File: src/rtl/ram_req_bridge.sv
// ram_req_bridge: valid/ready request channel to a 1R1W synchronous word RAM bridge.
//
// Ports:
//   clk, rst_n           clock (rising edge) and asynchronous active-low reset
//   i_req_*/o_req_ready  request channel: valid, wen, byte addr, wdata, wstrb
//   o_resp_*/i_resp_ready response channel: valid, rdata (0 for writes), err
//   i_ram_q              RAM registered read data (one-cycle latency, read-first)
//   o_ram_d, o_ram_wen   RAM write data / write enable
//   o_ram_*_address      RAM word addresses (write address always equals read address)
//
// Build option: define RAM_BRIDGE_RANGE_CHK_EN to reject out-of-range or misaligned
// requests with resp_err=1; otherwise addresses wrap and resp_err is always 0.
module ram_req_bridge #(
   parameter int          AW        = 10,
   parameter logic [31:0] BASE_ADDR = 32'h0000_0000
) (
   input  logic          clk,
   input  logic          rst_n,
   input  logic          i_req_valid,
   output logic          o_req_ready,
   input  logic          i_req_wen,
   input  logic [31:0]   i_req_addr,
   input  logic [31:0]   i_req_wdata,
   input  logic [3:0]    i_req_wstrb,
   output logic          o_resp_valid,
   input  logic          i_resp_ready,
   output logic [31:0]   o_resp_rdata,
   output logic          o_resp_err,
   input  logic [31:0]   i_ram_q,
   output logic [31:0]   o_ram_d,
   output logic [AW-1:0] o_ram_write_address,
   output logic [AW-1:0] o_ram_read_address,
   output logic          o_ram_wen
);
   typedef enum logic [1:0] {IDLE, READ, RMW, RESP} state_t;
   state_t        r_state, w_next;
   logic [31:0]   w_off, w_merge;
   logic [AW-1:0] w_idx;
   logic          w_err, w_acc, w_full, w_part, w_unused;
   logic [AW-1:0] r_idx;
   logic [31:0]   r_wdata, r_rdata;
   logic [3:0]    r_wstrb;
   logic          r_err;
   assign w_off    = i_req_addr - BASE_ADDR;
   assign w_idx    = w_off[AW+1:2];
   assign w_unused = ^{w_off[31:AW+2], w_off[1:0]};
`ifdef RAM_BRIDGE_RANGE_CHK_EN
   assign w_err = (i_req_addr < BASE_ADDR) || (w_off[31:AW+2] != '0) || (i_req_addr[1:0] != 2'b00);
`else
   assign w_err = 1'b0;
`endif
   assign w_acc  = i_req_valid && (r_state == IDLE);
   assign w_full = i_req_wen && (i_req_wstrb == 4'hF);
   assign w_part = i_req_wen && (i_req_wstrb != 4'hF) && (i_req_wstrb != 4'h0);
   // RMW merge: strobed bytes from the latched write data, the rest from the old word
   for (genvar b = 0; b < 4; b++) begin : g_merge
      assign w_merge[8*b +: 8] = r_wstrb[b] ? r_wdata[8*b +: 8] : i_ram_q[8*b +: 8];
   end
   always_ff @(posedge clk or negedge rst_n) begin
      if (!rst_n) r_state <= IDLE;
      else        r_state <= w_next;
   end
   always_comb begin
      w_next = r_state;
      case (r_state)
         IDLE:      if (w_acc) w_next = w_err ? RESP : !i_req_wen ? READ : w_part ? RMW : RESP;
         READ, RMW: w_next = RESP;
         RESP:      if (i_resp_ready) w_next = IDLE;
         default:   w_next = IDLE;
      endcase
   end
   // Gating with rst_n makes the write enable drop the moment reset asserts
   always_comb begin
      o_req_ready         = r_state == IDLE;
      o_resp_valid        = r_state == RESP;
      o_ram_read_address  = (r_state == IDLE) ? w_idx : r_idx;
      o_ram_write_address = (r_state == IDLE) ? w_idx : r_idx;
      o_ram_d             = (r_state == IDLE) ? i_req_wdata : w_merge;
      o_ram_wen           = rst_n && ((w_acc && w_full && !w_err) || (r_state == RMW));
   end
   always_ff @(posedge clk or negedge rst_n) begin
      if (!rst_n) begin
         r_idx   <= '0;
         r_wdata <= '0;
         r_wstrb <= '0;
         r_rdata <= '0;
         r_err   <= 1'b0;
      end else if (w_acc) begin
         r_idx   <= w_idx;
         r_wdata <= i_req_wdata;
         r_wstrb <= i_req_wstrb;
         r_rdata <= '0;
         r_err   <= w_err;
      end else if (r_state == READ) begin
         r_rdata <= i_ram_q;
      end
   end
   assign o_resp_rdata = r_rdata;
   assign o_resp_err   = r_err;
endmodule
File: config.mk
export PLATFORM = asap7
export DESIGN_NAME = ram_req_bridge
export DESIGN_NICKNAME = d
export VERILOG_FILES = /design/src/rtl/ram_req_bridge.sv
export SDC_FILE = /design/constraint.sdc
export NUM_CORES = 1
export LEC_CHECK = 0
export ABC_AREA = 0
export BUFFER_PORTS_ARGS = -buffer_cell BUFx2_ASAP7_75t_R
export CAP_MARGIN = 20
export CORE_ASPECT_RATIO = 1.1
export CORE_UTILIZATION = 35
export CORNER = BC
export CTS_CLUSTER_DIAMETER = 10
export CTS_CLUSTER_SIZE = 28
export DETAILED_ROUTE_END_ITERATION = 8
export PLACE_DENSITY = 0.65
export SYNTH_ARGS = -nofsm -noshare
export SYNTH_HDL_FRONTEND = slang
export SYNTH_SLANG_ARGS = --single-unit
File: constraint.sdc
# times in ps, capacitances in fF
create_clock -name clk -period 215 [get_ports clk]
set_input_delay 43 -clock clk [delete_from_list [all_inputs] [get_ports clk]]
set_output_delay 43 -clock clk [all_outputs]
set_load 1 [all_outputs]
==> key figures, run 1 <==
Yosys
  • Syn avg cell area: 0.146 um2
  • Post-synth ARST share: 100%
  • Simple-Gate Fraction of Synth Area: 12.9%
  • Synth area leaders: DFFASRHQNx1 45%, NOR2x1 12%, OA21x2 9.8%, AO21x1 7.3%, AO221x1 7.0%
  • Top cell type's share of synthesized area: 45.4%
  • Xor/xnor share of the synthesized area: 0%
  • Seq/Total Area, Yosys: 45.4%
  • Cell variety after synth: 24
  • Adder-cell share of the synthesized area: 0%
  • Area leader, netlist: DFFASRHQNx1
  • Mapped Area: 66.8 um2
  • Largest family of logic cells by synthesized area: compound AO/OA/AOI/OAI gates
  • Mapped Cells: 458
  • Flip-flop and latch count after synthesis: 80
  • Synth warn: 1
  • Ys flop type: DFFASRHQNx1
  • Compound-Gate Fraction of Synth Area: 31.9%

GRT
  • GR Util M2: 18.5%
  • Grt peak-use layer: M2
  • First-pass GRT wire length: 2650 um
  • Global route overflow: 0
  • M3 GRT Util: 16.2%
  • Largest net degree at the start of global routing: 81
  • Vias in the first global route: 5167
  • M4 Track Usage GR: 3.41%
  • Total track usage: 8.38%

Timing
  • Worst Clk Skew: 2.09 ps
  • Final hold viol count: 0
  • Worst-Margin Slew: 134 ps
  • RSZ-0062 raised after global routing: true
  • Final Max Slew Viols: 0
  • Setup WS post-layout: -30.6 ps
  • Final min period: 246 ps
  • Final setup vio count: 53
  • Period utilisation layout: 114%
  • Max Freq: 4070 MHz
  • Worst hold margin: 5.93 ps
  • Slew headroom: 58.3%

Placed design
  • # port buffers: 169
  • Routability congestion estimate from global placement: 0.580
  • Dpl cells: 778
  • Dpl hpwl: 1170 um

CTS
  • Clock root buffer master: BUFx4
  • CTS HTree Levels: 3
  • TritonCTS Buffers: 9
  • Clock Latency Late Sink: 47 ps
  • CTS tree: done
  • Clock-pin slew on the worst setup and hold paths: 20 ps
  • Clock Path Buffers: 2
  • Sink Count: 80

Worst setup path
  • Data arrival, critical path: 203 ps
  • Stages on worst setup path: 5
  • Worst endpoint required time: 172 ps
  • Critical path launch point type: flip-flop
  • CP cell instances: BUFx6f -> BUFx12f -> AO221x1 -> OA21x2 -> BUFx2
  • Crit Reg-Reg Startpoint: r_state[0]
  • CP max stage delay: 44 ps
  • Crit path max-delay family: buffers and inverters
  • R2R depth: 6
  • FF-to-FF setup slack: 10 ps
  • Crit. End Element: output pin
  • CP bufs+invs: 3
  • Max FO, Critical Path: 33
  • CP max stage cell: DFFASRHQNx1
  • Setup Crit Path Kind: reg2out
  • Crit Reg-Reg Endpoint: o_resp_rdata[4]

Routing
  • Final ANT Viol Nets: 0
  • DR DRC count: 0
  • Initial DRC count: 198
  • Router iterations before antenna repair: 5
  • Via count: 5428
  • Via density: 6.73
  • Drt wl/cell: 2.14 um
  • WL final: 1720 um

Final layout
  • Nets: 800
  • Share of layout cells above drive strength 1: 41.3%
  • Diode count: 0
  • Post-Layout Cell Count: 806
  • Area grow syn2layout: 31.1%
  • Fin util: 46.6%

Outcome
  • Status: finished, violations left
  • Violated checks: setup timing

Min path
  • Worst Hold Endpoint: r_wdata[18]
  • Worst hold stages: 2
  • Hold_sp: i_req_wdata[18]
  • Worst hold path type: in2reg

Die
  • Row count: 53
  • I/O pins: 193
  • Die height: 16.5 um
  • Die area: 250 um2
  • Core Area: 188 um2
  • Initial Utilization: 35.6%
  • Die width: 15.2 um

Run
  • Max-cap violations: 0

Power
  • Overall Power: 3.99 mW
  • VDD IR-drop max: 7.05 mV
  • Pwr dens: 45600 nW/um2
  • Leakage power: 41.4 nW
[synth_stat cells (2+ instances only)]
cell type and number:
OAI22x1 32, BUFx3 9, BUFx4f 3, AND3x1 3, NOR2x1 90, INVx1 33
DFFASRHQNx1 80, OA21x2 64, INVx2 2, AO221x1 32, BUFx2 39, AO21x1 56
NAND2x1 2, BUFx12f 3
[timing repair]
item | CTS | global route
gates resized for setup | 38 | 29
hold buffers | 1 | 0
endpoints found under the hold margin | 1 | 0
cloned | 3 | 2
setup endpoints to repair | 55 | 55
pin swaps | 1 | 1
setup buffers | 2 | 5
[worst max path at each step]
| stage | startpoint | end | slack (ps) |
|---|---|---|---|
| after CTS | r_state[0] | o_ram_write_address[8] | -19 |
| after global routing | r_state[0] | o_ram_d[16] | -26 |
| after floorplan | r_state[1] | o_ram_write_address[1] | 20 |
| after global placement | r_state[0] | o_resp_rdata[20] | 16 |
| final | r_state[0] | o_ram_d[16] | -31 |
| after detailed placement | r_state[0] | o_resp_rdata[18] | 12 |
[routing by layer]
layer  vias up  wire length [um]
M2        2967               646
M4          88               200
M1        1972                 -
M3         401               795
M6           0                 0
M7           -                 0
M5           0                79
[sequential cells by signal (all words and copies together) (netlist names)]
register      flops
r_idx            10
o_resp_rdata     32
r_wstrb           4
r_state           2
r_wdata          32
[cells in the final DEF, fill, tap and decap left out, types with 2 or more instances in the layout]
master	n
BUFx2	129
NOR2x1	89
DFFASRHQNx1	80
TIEHIx1	80
OA21x2	64
AO21x1	56
BUFx3	52
INVx1	33
AO221x1	32
OAI22x1	32
BUFx6f	14
BUFx4	9
INVx4	4
BUFx4f	4
AND3x1	2
BUFx12f	2
[power by group]
| group | total (mW) | leakage [nW] | internal (mW) | switching (mW) |
|---|---|---|---|---|
| clock network | 0.349 | 1.19 | 0.145 | 0.204 |
| registers | 1.24 | 9.49 | 1.00 | 0.238 |
| logic | 2.39 | 30.7 | 1.36 | 1.03 |
| total | 3.99 | 41.4 | 2.51 | 1.47 |
[final cells by class]
| cell class | count | area, um2 |
|---|---|---|
| tie | 81 | 3.54 |
| timing repair inverter | 2 | 0.175 |
| inverter | 35 | 1.62 |
| tap | 106 | 3.09 |
| clock inverter | 4 | 0.350 |
| multi-input combinational | 286 | 30.1 |
| sequential | 80 | 30.3 |
| fill | 957 | 100 |
| timing repair buffer | 200 | 17.0 |
| clock buffer | 12 | 1.24 |
[metrics by stage]
step                      worst slack [ps]  cell area [um2]  TNS (ps)
after floorplan                       19.8             70.2         0
after global placement                16.4             83.4         0
after detailed placement              12.3             83.4         0
after CTS                            -19.0             86.5      -884
after global routing                 -25.8             87.5     -1191
final                                -30.6             87.5      -952
[kinds of logic after synthesis]
group | after synthesis
AO/OA/AOI/OAI | 188
AND/OR/NAND/NOR | 98
buffers and inverters | 90
flip-flops | 80
other | 2
Power figures use the tool's default switching activity.
==> run 2, diff against run 1 <==
Clock period 215 ps to 260 ps, I/O delays scaled along.
==> key figures, run 2 (synthesized netlist as in run 1, its figures left out) <==
Timing
  • Final min period: 258 ps
  • Worst-Margin Slew: 115 ps
  • Final hold viol count: 0
  • Setup WS post-layout: 1.65 ps
  • Period utilisation layout: 99.4%
  • Slew headroom: 64.2%
  • Final setup vio count: 0
  • Setup Total Neg Slack: 0 ps
  • Final Max Slew Viols: 0
  • Max Freq: 3870 MHz
  • RSZ-0062 raised after global routing: true
  • Worst Clk Skew: 1.91 ps

Final layout
  • Commonest non-fill, non-tap cell in the layout: BUFx2
  • Share of layout cells above drive strength 1: 39.6%
  • Fin util: 45.0%
  • Area grow syn2layout: 26.7%
  • Diode count: 0
  • Commonest non-fill, non-tap cells in the layout: 170 x BUFx2, 90 x NOR2x1, 80 x DFFASRHQNx1, 80 x TIEHIx1, 64 x OA21x2
  • Nets: 785

GRT
  • Vias in the first global route: 5170
  • Total track usage: 8.15%
  • First-pass GRT wire length: 2590 um
  • Global route overflow: 0
  • Largest net degree at the start of global routing: 81

CTS
  • TritonCTS Buffers: 9
  • Sink Count: 80
  • Clock root buffer master: BUFx4
  • Clock Latency Late Sink: 46 ps
  • CTS tree: done
  • Clock-pin slew on the worst setup and hold paths: 17 ps
  • Setup bufs post-CTS: 0
  • CTS HTree Levels: 3
  • Clock Path Buffers: 2

Die
  • I/O pins: 193
  • Die width: 15.2 um
  • Row count: 53
  • Core Area: 188 um2
  • Die area: 250 um2
  • Initial Utilization: 35.6%
  • Die height: 16.5 um

Worst setup path
  • Crit. End Element: output pin
  • Worst endpoint required time: 208 ps
  • Critical path launch point type: flip-flop
  • FF-to-FF setup slack: 35 ps
  • Max FO, Critical Path: 26
  • Setup Crit Path Kind: reg2out
  • Data arrival, critical path: 206 ps

Routing
  • Via density: 6.71
  • Final ANT Viol Nets: 0
  • Drt wl/cell: 2.12 um
  • WL final: 1680 um
  • DR DRC count: 0
  • Router iterations before antenna repair: 4
  • Initial DRC count: 195
  • Via count: 5299

Placed design
  • Place WS: 50.6 ps
  • Routability congestion estimate from global placement: 0.585
  • # port buffers: 169
  • Dpl hpwl: 1180 um

Run
  • Max-cap violations: 0

Power
  • Leakage power: 37.8 nW
  • Pwr dens: 37100 nW/um2
  • VDD IR-drop max: 5.37 mV

Outcome
  • Status: complete, no violations

Min path
  • Worst hold path type: in2reg
-- run 2: changes by cell type in the layout (fill, tap and decap cells not counted), moves of 2 or more --
cell     change
BUFx6f       -8
BUFx4f       -4
INVx4        -4
BUFx12f      -2
BUFx3       -42
BUFx8        +2
BUFx2       +41
-- run 2: stage by stage --
| step | cell area [um2] | std cells | hold slack [ps] | power [mW] |
|---|---|---|---|---|
| 2_1_floorplan | 70.2 | 537 | 35.1 | 2.40 |
| 3_3_place_gp | 83.0 | 776 | 50.5 | 2.83 |
| 3_5_place_dp | 83.0 | 776 | 50.4 | 2.85 |
| 4_1_cts | 84.5 | 790 | 10.5 | 3.16 |
| 5_1_grt | 84.6 | 790 | 9.51 | 3.26 |
| 6_report | 84.6 | 790 | 12.4 | 3.14 |
-- run 2: per-layer routing --
| layer | share of wire, % | routed length, um | up-vias | track usage [%] |
|---|---|---|---|---|
| M6 | 0 | 0 | 0 | 0 |
| M7 | 0 | 0 | - | 0 |
| M4 | 12 | 197 | 90 | 3.44 |
| M3 | 47 | 780 | 416 | 15.9 |
| M1 | - | - | 1941 | - |
| M5 | 5.0 | 84 | 0 | 3.13 |
| M2 | 37 | 615 | 2852 | 17.7 |
-- run 2: worst max-delay path: stages, from the launching register on --
cell and delay, ps:
DFFASRHQNx1 49, BUFx4 36, AO221x1 30, OA21x2 16
BUFx2 14
-- run 2: final timing paths --
path                                  start                to  depth (start not counted)
hold / removal                 i_resp_ready        r_state[1]                          2
hold reg to reg            o_resp_rdata[31]  o_resp_rdata[31]                          2
setup reg to reg                 r_state[0]  o_resp_rdata[28]                          5
min in group asynchronous             rst_n          r_idx[7]                          2
setup / recovery                 r_state[0]        o_ram_d[9]                          4
max in group asynchronous             rst_n  o_resp_rdata[17]                          2
-- run 2: repair_timing --
action,CTS,global route
gates resized for setup,0,2
gates cloned,0,0
setup endpoints to repair,11,37
hold buffers,0,0
-- run 2: layout make-up --
type / count / area (um2)
Timing Repair Buffer: 187 / 14.3
Fill cell: 995 / 103
Clock buffer: 13 / 1.57
Tap cell: 106 / 3.09
Multi-Input combinational cell: 286 / 30.0
Tie cell: 81 / 3.54
Sequential cell: 80 / 30.3
Clock inverter: 2 / 0.146
Inverter: 35 / 1.56
-- run 2: power by group --
group / switching [mW] / total (mW) / internal, mW
sequential: 0.199 / 1.03 / 0.830
combinational: 0.808 / 1.80 / 0.990
clock: 0.158 / 0.310 / 0.152
total: 1.17 / 3.14 / 1.97
==> run 3, diff against run 2 <==
Settings changed: BUFFER_PORTS_ARGS -buffer_cell BUFx2_ASAP7_75t_R to not set, DONT_BUFFER_PORTS set to 1, PLACE_DENSITY 0.65 to 0.55.
==> key figures, run 3 (synthesized netlist as in run 1, its figures left out) <==
Outcome
  • Status: complete, no violations

Final layout
  • Diode count: 0
  • # fillers: 929
  • Area grow syn2layout: 11.3%
  • Share of layout cells above drive strength 1: 23.8%
  • Nets: 641
  • Commonest non-fill, non-tap cells in the layout: 90 x NOR2x1, 80 x DFFASRHQNx1, 80 x TIEHIx1
  • Commonest non-fill, non-tap cell in the layout: NOR2x1

Routing
  • Initial DRC count: 211
  • Via density: 7.40
  • Router iterations before antenna repair: 4
  • Final ANT Viol Nets: 0
  • Drt wl/cell: 2.45 um
  • WL final: 1590 um
  • DR DRC count: 0
  • Via count: 4787

Timing
  • Slew headroom: 62.4%
  • Worst-Margin Slew: 120 ps
  • Final setup vio count: 0
  • Period utilisation layout: 97.5%
  • Max Freq: 3950 MHz
  • Worst Clk Skew: 2.10 ps
  • Final hold viol count: 0
  • RSZ-0062 raised after global routing: true
  • Final min period: 253 ps
  • Final Max Slew Viols: 0
  • Worst hold margin: 2.37 ps

Worst setup path
  • Worst endpoint required time: 208 ps
  • Crit. End Element: output pin
  • Crit Reg-Reg Endpoint: o_resp_rdata[15]
  • CP max stage cell: DFFASRHQNx1
  • R2R depth: 4
  • CP cell instances: BUFx6f -> BUFx10 -> AO221x1 -> OA21x2
  • FF-to-FF setup slack: 39 ps
  • Data arrival, critical path: 201 ps
  • CP max stage delay: 52 ps
  • Critical path launch point type: flip-flop
  • Max FO, Critical Path: 30
  • Crit Reg-Reg Startpoint: r_state[1]
  • Setup Crit Path Kind: reg2out

Placed design
  • Routability congestion estimate from global placement: 0.550
  • # port buffers: 0
  • Dpl hpwl: 1080 um

Die
  • Initial Utilization: 35.6%
  • Die height: 16.5 um
  • Die width: 15.2 um
  • I/O pins: 193
  • Row count: 53
  • Die area: 250 um2
  • Core Area: 188 um2

CTS
  • Sink Count: 80
  • Clock-pin slew on the worst setup and hold paths: 20 ps
  • Clock Latency Late Sink: 47 ps
  • Clock root buffer master: BUFx4
  • TritonCTS Buffers: 9
  • CTS HTree Levels: 3
  • CTS tree: done
  • Clock Path Buffers: 2

Min path
  • Worst hold stages: 1
  • Worst hold path type: in2reg
  • Worst Hold Endpoint: r_wdata[8]
  • Hold_sp: i_req_wdata[8]

Power
  • Pwr dens: 37700 nW/um2
  • Overall Power: 2.80 mW
  • Leakage power: 31.7 nW
  • VDD IR-drop max: 5.98 mV

GRT
  • M4 Track Usage GR: 3.66%
  • GR Util M2: 16.4%
  • Global route overflow: 0
  • Grt peak-use layer: M2
  • First-pass GRT wire length: 2380 um
  • Vias in the first global route: 4426
  • M3 GRT Util: 13.8%
  • Total track usage: 7.64%
  • Largest net degree at the start of global routing: 81

Run
  • Max-cap violations: 0
## run 3: changes by cell type in the layout (fill, tap and decap cells not counted), sizes merged
cell	change
BUF	-143
## run 3: per-stage QoR
stage	TNS (ps)	utilization [%]	area [um2]	setup slack, ps	std cells
3_3_place_gp	0	37.4	70.3	39.5	605
3_5_place_dp	0	37.4	70.3	41.3	605
2_1_floorplan	0	-	70.2	55.8	537
6_report	0	39.6	74.3	6.63	647
5_1_grt	-1.50	39.6	74.3	-0.662	647
4_1_cts	0	38.6	72.4	0.526	623
## run 3: worst max-delay path by stage
stage               start                endpoint  slack, ps  cells after the start
2_1_floorplan  r_state[1]  o_ram_write_address[1]         56                      7
3_3_place_gp   r_state[0]         o_resp_rdata[9]         39                      4
3_5_place_dp   r_state[0]         o_resp_rdata[9]         41                      4
4_1_cts        r_state[0]             o_ram_d[21]        0.5                      4
5_1_grt        r_state[0]             o_ram_d[18]       -0.7                      4
6_report       r_state[0]             o_ram_d[18]          7                      4
## run 3: what timing repair did
| action | CTS | global route |
|---|---|---|
| endpoints found under the hold margin | 81 | 21 |
| setup endpoints to repair | 33 | 42 |
| setup buffers | 0 | 3 |
| hold buffers | 2 | 21 |
## run 3: critical path, delay by kind of cell (launching register included)
kind | cells | cell delay, ps
compound gates | 2 | 46
buf+inv | 2 | 36
flops | 1 | 52
## run 3: layout make-up
cell class	instances	area [um2]	area share (%)
multi-input cells	286	30.0	40.4
tie cells	81	3.54	4.77
inverters	35	1.59	2.14
clock inverters	2	0.146	0.196
flip-flops and latches	80	30.3	40.8
repair buffers	43	3.99	5.37
clock buffers	14	1.59	2.14
well taps	106	3.09	4.16
## run 3: per-layer routing
metal / share of wire, % / routed length, um
M2: 36 / 571
M3: 44 / 698
M4: 13 / 203
M5: 7.2 / 114
M6: 0 / 0
M7: 0 / 0
## run 3: report_power, final
part | leakage (nW) | internal [mW] | total, mW | switching (mW)
Sequential | 9.49 | 0.830 | 1.08 | 0.250
Clock | 1.33 | 0.148 | 0.310 | 0.162
Combinational | 20.9 | 0.747 | 1.41 | 0.667
